===== config.mk =====
export PLATFORM = asap7
export DESIGN_NAME = rf_scoreboard
export DESIGN_NICKNAME = d
export VERILOG_FILES = /design/src/rtl/cpu_types_pkg.sv /design/src/rtl/sb_entry.sv /design/src/rtl/rf_scoreboard.sv
export SDC_FILE = /design/constraint.sdc
export NUM_CORES = 1
export LEC_CHECK = 0
export BUFFER_PORTS_ARGS = -buffer_cell BUFx3_ASAP7_75t_R
export CAP_MARGIN = 20
export CORE_ASPECT_RATIO = 0.75
export CORE_MARGIN = 1.2
export CORE_UTILIZATION = 30
export CORNER = WC
export CTS_BUF_LIST = BUFx4_ASAP7_75t_R
export CTS_CLUSTER_DIAMETER = 15
export DETAILED_ROUTE_END_ITERATION = 6
export GPL_TIMING_DRIVEN = 0
export SLEW_MARGIN = 20
export SYNTH_ARGS = -nofsm -noshare
export SYNTH_HDL_FRONTEND = slang
export SYNTH_HIERARCHICAL = 1
export SYNTH_MINIMUM_KEEP_SIZE = 0
export SYNTH_SLANG_ARGS = --single-unit

===== constraint.sdc =====
# times in ps, capacitances in fF
create_clock -name CLK -period 1470 [get_ports CLK]
set_clock_uncertainty 20 [all_clocks]
set_input_delay 294 -clock CLK [delete_from_list [all_inputs] [get_ports CLK]]
set_output_delay 294 -clock CLK [all_outputs]
set_load 2 [all_outputs]

===== src/rtl/cpu_types_pkg.sv =====
// Shared CPU types plus the register scoreboard's depth and counter type.
package cpu_types_pkg;

  // Architectural register select.
  typedef logic [4:0] regbits_t;

  // Scoreboard depth: maximum outstanding register writes in flight.
  localparam int SB_DEPTH = 3;
  localparam int SB_CW    = $clog2(SB_DEPTH + 1);

  // Per-register and total outstanding-write counter.
  typedef logic [SB_CW-1:0] sbcnt_t;

  // Saturation ceiling expressed in counter width.
  localparam sbcnt_t SB_MAX = sbcnt_t'(SB_DEPTH);

  // True when a register select names a tracked register (anything but r0).
  function automatic logic reg_is_tracked(input regbits_t r);
    return (r != 5'd0);
  endfunction

endpackage


===== src/rtl/sb_entry.sv =====
// One scoreboard entry: saturating up/down counter of pending writes to a register.
module sb_entry
  import cpu_types_pkg::*;
(
  input  logic   CLK,
  input  logic   nRST,
  input  logic   i_inc,
  input  logic   i_dec,
  input  logic   i_clr,
  output sbcnt_t o_cnt,
  output logic   o_busy
);

  sbcnt_t r_cnt;

  // Count issued-but-unretired writes; inc and dec together cancel, clr wins over both.
  always_ff @(posedge CLK or negedge nRST) begin
    if (!nRST) begin
      r_cnt <= '0;
    end else if (i_clr) begin
      r_cnt <= '0;
    end else if (i_inc && !i_dec && (r_cnt != SB_MAX)) begin
      r_cnt <= r_cnt + sbcnt_t'(1);
    end else if (i_dec && !i_inc && (r_cnt != '0)) begin
      r_cnt <= r_cnt - sbcnt_t'(1);
    end else begin
      r_cnt <= r_cnt;
    end
  end

  assign o_cnt  = r_cnt;
  assign o_busy = (r_cnt != '0);

endmodule


===== src/rtl/rf_scoreboard.sv =====
// Decode-stage register scoreboard: tracks pending writes per register,
// stalls issue on RAW hazards or a full window, retires on register-file writes.
module rf_scoreboard
  import cpu_types_pkg::*;
(
  input  logic        CLK,
  input  logic        nRST,
  input  logic        issue_valid,
  input  regbits_t    rs,
  input  regbits_t    rt,
  input  logic        rs_used,
  input  logic        rt_used,
  input  regbits_t    rd,
  input  logic        rd_wen,
  output logic        issue_ready,
  input  logic        wb_wen,
  input  regbits_t    wb_sel,
  input  logic        flush,
  output logic [31:0] busy,
  output sbcnt_t      inflight,
  output logic        underflow
);

  sbcnt_t      r_inflight;
  logic        r_underflow;
  sbcnt_t      w_cnt [32];
  logic [31:0] w_busy;
  logic        w_raw;
  logic        w_full;
  logic        w_ready;
  logic        w_inc_any;
  logic        w_ret_req;
  logic        w_ret_ok;
  logic        w_ret_bad;

  // Register 0 is never tracked.
  assign w_cnt[0]  = '0;
  assign w_busy[0] = 1'b0;

  // Hazard detection and issue/retire qualification from registered state.
  always_comb begin
    w_raw     = (rs_used && reg_is_tracked(rs) && w_busy[rs]) ||
                (rt_used && reg_is_tracked(rt) && w_busy[rt]);
    w_full    = rd_wen && reg_is_tracked(rd) && (r_inflight == SB_MAX);
    w_ready   = !(w_raw || w_full);
    w_inc_any = issue_valid && w_ready && rd_wen && reg_is_tracked(rd) && !flush;
    w_ret_req = wb_wen && reg_is_tracked(wb_sel) && !flush;
    w_ret_ok  = w_ret_req && (w_cnt[wb_sel] != '0);
    w_ret_bad = w_ret_req && (w_cnt[wb_sel] == '0);
  end

  genvar g;
  generate
    for (g = 1; g < 32; g++) begin : g_entry
      logic w_inc;
      logic w_dec;
      assign w_inc = w_inc_any && (rd == regbits_t'(g));
      assign w_dec = w_ret_ok && (wb_sel == regbits_t'(g));
      sb_entry u_entry (
        .CLK    (CLK),
        .nRST   (nRST),
        .i_inc  (w_inc),
        .i_dec  (w_dec),
        .i_clr  (flush),
        .o_cnt  (w_cnt[g]),
        .o_busy (w_busy[g])
      );
    end
  endgenerate

  // Total outstanding writes; a same-cycle issue and retire cancel out.
  always_ff @(posedge CLK or negedge nRST) begin
    if (!nRST) begin
      r_inflight <= '0;
    end else if (flush) begin
      r_inflight <= '0;
    end else begin
      case ({w_inc_any, w_ret_ok})
        2'b10:   r_inflight <= r_inflight + sbcnt_t'(1);
        2'b01:   r_inflight <= r_inflight - sbcnt_t'(1);
        default: r_inflight <= r_inflight;
      endcase
    end
  end

  // Sticky error: a retire arrived for a register with nothing outstanding.
  always_ff @(posedge CLK or negedge nRST) begin
    if (!nRST) begin
      r_underflow <= 1'b0;
    end else if (w_ret_bad) begin
      r_underflow <= 1'b1;
    end else begin
      r_underflow <= r_underflow;
    end
  end

  assign issue_ready = w_ready;
  assign busy        = w_busy;
  assign inflight    = r_inflight;
  assign underflow   = r_underflow;

endmodule


# Yosys cells after proc, flatten, opt, wreduce, memory -nomap -nowiden

Cells that the tools add are included.

Word-level logic and storage cells: 634
Memories: 0
Input port bits: 28
Flip-flop bits (word level): 65
Bits in latches: 0
Memory bits (writable): 0
Memory bits (read-only): 0

Div/mod/pow operators: 0
Reductions and logical operators: 335
Bitwise gates (word level): 1
Eq/ne operators: 96
Add/subtract/negate cells: 64
Muxes and demuxes: 102
$mul: 0
$lt $le $gt $ge: 3
Shift-type cells: 0

Operators with widths:

| operator            | count |
|---|---|
| $logic_and 1x1->1   | 200 |
| $mux 2              | 96 |
| $eq 5x5->1 const B  | 32 |
| $reduce_bool 3->1   | 32 |
| $eq 5x4->1 const B  | 16 |
| $add 2x1->2 const B | 32 |
| $logic_not 1->1     | 64 |
| $reduce_bool 2->1   | 32 |
| $sub 2x1->2 const B | 32 |
| $ne 2x2->1 const B  | 31 |
| $eq 5x3->1 const B  | 8 |
| $eq 5x2->1 const B  | 4 |
| $reduce_bool 5->1   | 4 |
| $lt 5x6->1 const B  | 2 |
| $bmux 1 s5          | 2 |
| $bmux 2 s5          | 1 |
| $eq 5x1->1 const B  | 2 |
| $ge 6x6->1 const B  | 1 |
| $not 5->6           | 1 |
| $eq 2x2->1 const B  | 2 |
| $pmux 2 s2          | 1 |
| $eq 2x1->1 const B  | 1 |
| $logic_not 2->1     | 1 |
| $logic_or 1x1->1    | 2 |
| $mux 1              | 2 |

# Longest topological paths before layout

Depth after elaboration: 18
Mapped depth: 13

# Cells and area by module

The synthesis kept the hierarchy.

By module, submodules not included:

| module        | cells each | sequential area each (sq um) | area an instance (sq um) | instances |
|---|---|---|---|---|
| sb_entry      | 17         | 0.758                        | 1.983                    | 31 |
| rf_scoreboard | 318        | 1.137                        | 31.507                   | 1 |

# Worst setup path after synthesis

OpenSTA, ideal clock, no wires.

Path type: input-to-output
Start: input port rt[2]
End: output port issue_ready
Arrival: 627.8 ps
Data required time: 1,156.0 ps
Stages: 8
Setup slack: 528.2 ps
Path buffers: 2
Cell sequence: BUFx2 > NOR2x1 > OA211x2 > AO221x1 > OA21x2 > AO221x1 > OA211x2 > BUFx2

Word-level cells in the longest chain between the ends: 6
Elaborated cells on any way between the ends: 8
Those cells by class: mux: 2; reduce/logical: 6

RTL lines:

| what                                                                     | line                                     | text |
|---|---|---|
| start: declaration                                                       | rf_scoreboard.sv:10                      | `input regbits_t rt,` |
| $bmux 1 s5 / $reduce_bool 5->1 (equally long branches)                   | rf_scoreboard.sv:43, cpu_types_pkg.sv:19 |  |
| $mux 1 (not written as such) / $logic_and 1x1->1 (equally long branches) | rf_scoreboard.sv:43                      | `(rt_used && reg_is_tracked(rt) && w_busy[rt]);` |
| $logic_and 1x1->1 (*)                                                    | rf_scoreboard.sv:43                      |  |
| $logic_or 1x1->1 (*)                                                     | rf_scoreboard.sv:42                      | `w_raw = (rs_used && reg_is_tracked(rs) && w_busy[rs]) \|\|` |
| $logic_or 1x1->1 (*)                                                     | rf_scoreboard.sv:45                      | `w_ready = !(w_raw \|\| w_full);` |
| $logic_not 1->1 (*)                                                      | rf_scoreboard.sv:45                      |  |
| end: declaration                                                         | rf_scoreboard.sv:15                      | `output logic issue_ready,` |

Every way passes the cells marked *; elsewhere a longest branch is shown, timed or not. The select of a mux whose other input is x is not followed.

# Worst setup path in the final report

Start: input port rt[0]
End: output port issue_ready

The elaborated chain is that of the path after synthesis.

==> impl_metrics.py <==
metrics = {
    "sta": {
        "finalSetupViolations": 0,
        "finalHoldViolCount": 0,
        "fin_crit_sh": 0.702,
        "tightestPinTransition_ps": 194,
        "fmax_ghz": 0.970,
        "hold-worst-slack_ps": 68.3,
        "tns_ps": 0,
        "slew_violations": 0,
        "fin_crit_ps": 1031,
        "rsz0062_at_grt": "false",
        "relSlewSlack": 0.394,
    },
    "place": {
        "dpl_cell_area_um2": 104,
        "gp_congestion": 0.566,
        "port-buffer-count": 60,
        "dp_hpwl_mm": 1.99,
    },
    "layout": {
        "antennaDiodeCount": 0,
        "postLayoutCellArea_um2": 106,
        "multi_input_area_um2": 57.4,
        "drive_gt1_frac": 0.241,
        "regArea_um2": 24.6,
        "n_fill_cell": 1529,
        "final_util": 0.351,
        "area_growth_syn_to_layout_pct": 13.5,
        "nNetsFinal": 981,
    },
    "setup_path": {
        "endpoint_kind": "output pin",
        "crit_slowest_cell": "OR4x1",
        "critPathRequiredTime_ps": 1156,
        "cp_max_fo": 10,
        "critPathKind": "in2out",
        "crit_chain": "BUFx3 -> BUFx4f -> INVx2 -> OA211x2 -> AOI211x1 -> OR4x1 -> AO221x1 -> OA211x2 -> BUFx2 -> BUFx3",
        "crit_path_start_kind": "primary input",
        "arrival_ps": 717,
        "critPathMaxStageDelay_ps": 69,
    },
    "route": {
        "drtIter0Drc": 219,
        "viasPerCell": 7.50,
        "wl_m2_mm": 1.09,
        "routed.top_layer": "M5",
        "wirelength_mm": 2.54,
        "wl_m3_mm": 1.13,
        "vias": 8014,
        "drt-wirelength-per-cell_um": 2.37,
        "drc": 0,
        "m4_length_um": 271,
        "route.antenna.remaining_nets": 0,
        "first_pass_iters": 4,
    },
    "floorplanning": {
        "die_area_um2": 401,
        "row_count": 55,
        "die_w_um": 22.7,
        "initial_core_util": 0.309,
        "core_area_um2": 301,
        "io_pins": 64,
        "die_y_um": 17.6,
    },
    "cts": {
        "clk_latency_ps": 96,
        "post-cts-setup-buffer-count": 0,
        "cts_buffers": 9,
        "clock-sinks": 65,
        "holdBufCountCts": 0,
        "cts_buffer_depth": 2,
        "cts_resized": 0,
        "cts_tree": "done",
        "ctsRootBufferMaster": "BUFx4",
        "htree_levels": 3,
        "clkSlewWorstSetupHoldPaths_ps": 35,
    },
    "synth": {
        "ys_async_sr_fraction": 1.00,
        "ys_seq_elements": 65,
        "synth_largest_area_cell": "DFFASRHQNx1",
        "ys_top_cells_by_count": "INVx1 (121), AO21x1 (110), AND3x1 (103)",
        "syn_area_per_cell_um2": 0.110,
        "synth_area_leaders": "DFFASRHQNx1 (27%), AO21x1 (10%), AND3x1 (9.7%)",
        "synth_warnings": 63,
        "ys_types": 39,
        "yosysMostFrequentCell": "INVx1",
        "ys.flop_type": "DFFASRHQNx1",
        "synth_area_um2": 93.0,
        "syn_inst": 845,
        "synth_top_area_frac": 0.265,
        "seq_area_frac_synth": 0.265,
    },
    "global_routing": {
        "grt-ovfl-total": 0,
        "grt_first_pass_wirelength_mm": 3.79,
        "first_global_vias": 6956,
        "grtUsageTotal": 0.0766,
        "grt_max_degree": 29,
    },
    "pwr": {
        "p_leak_uw": 1.33,
        "ir_worst_vdd_uv": 367,
        "p_per_area_mw_per_mm2": 654,
    },
    "worst_hold_path": {
        "hp-class": "reg2reg",
    },
    "outcome": {
        "status": "completed",
    },
    "flow_run": {
        "maxCapViolations": 0,
    },
}
[per-layer routing]
metal,track usage,up-vias
M3,0.143,507
M5,0.0130,0
M7,0,-
M1,-,3042
M6,0,0
M4,0.0220,51
M2,0.196,4414
[state kept, by name, summed over array words and instances (netlist names)]
register and count:
g_entry.u_entry/o_cnt 62, inflight 2, underflow 1
[logic make-up (layout without fill, tap and decap cells)]
kind of cell    Yosys count  in the layout  share of synthesized area
simple gates            330            330                      0.320
compound gates          236            236                      0.296
buf+inv                 180            260                      0.102
flops                    65             65                      0.265
other cells              33             66                     0.0155
xor+xnor                  1              1                    0.00172
[critical path: cells and delay by family]
family / cells / cell delay [ps]
compound gates: 4 / 181
buf+inv: 5 / 167
simple gates: 1 / 69
[path summary, 6_finish.rpt]
kind | from | to | slack [ps] | cells past startpoint
max | rt[0] | issue_ready | 439 | 10
min | underflow$_DFFE_PN0P_ | underflow$_DFFE_PN0P_ | 68 | 1
max reg2reg | g_entry[8].u_entry/o_cnt[1]$_DFFE_PN0P_ | g_entry[6].u_entry/o_cnt[0]$_DFFE_PN0P_ | 706 | 13
min reg2reg | underflow$_DFFE_PN0P_ | underflow$_DFFE_PN0P_ | 68 | 1
max in group asynchronous | nRST | g_entry[19].u_entry/o_cnt[1]$_DFFE_PN0P_ | 1144 | 2
min in group asynchronous | nRST | g_entry[22].u_entry/o_cnt[1]$_DFFE_PN0P_ | 186 | 1
[power by group]
group / switching, µW / internal, µW
Clock: 15.7 / 11.2
Combinational: 10.9 / 6.87
Sequential: 0.362 / 22.7
Total: 27.0 / 40.7
[cell type report]
cell class              count  share of cell area
plain buffers              26              0.0217
tie cells                  66              0.0273
multi-input cells         567               0.544
flip-flops and latches     65               0.233
well taps                 110              0.0304
repair buffers             64              0.0617
clock inverters             5             0.00276
clock buffers              11              0.0106
inverters                 154              0.0685
[cells in the final DEF, fill, tap and decap left out, types with 9 or more instances in the layout]
cell type    instances
BUFx4               12
OA211x2             21
TIEHIx1             65
AO21x1             110
AND3x1             103
INVx2               37
OA21x2               9
OR2x2               21
BUFx2               15
INVx1              121
OR3x1               49
NAND2x1             75
AND2x2              33
AOI21x1             31
BUFx3               64
AOI211x1            38
AND4x1              27
DFFASRHQNx1         65
[metrics by stage]
stage	instances	power [µW]	setup slack (ps)
2_1_floorplan	878	35.6	528
3_3_place_gp	1048	41.8	445
3_5_place_dp	1052	42.7	446
4_1_cts	1068	69.3	445
5_1_grt	1068	71.7	431
6_report	1068	69.1	439
Note: power is estimated with default switching activity, not from simulation.
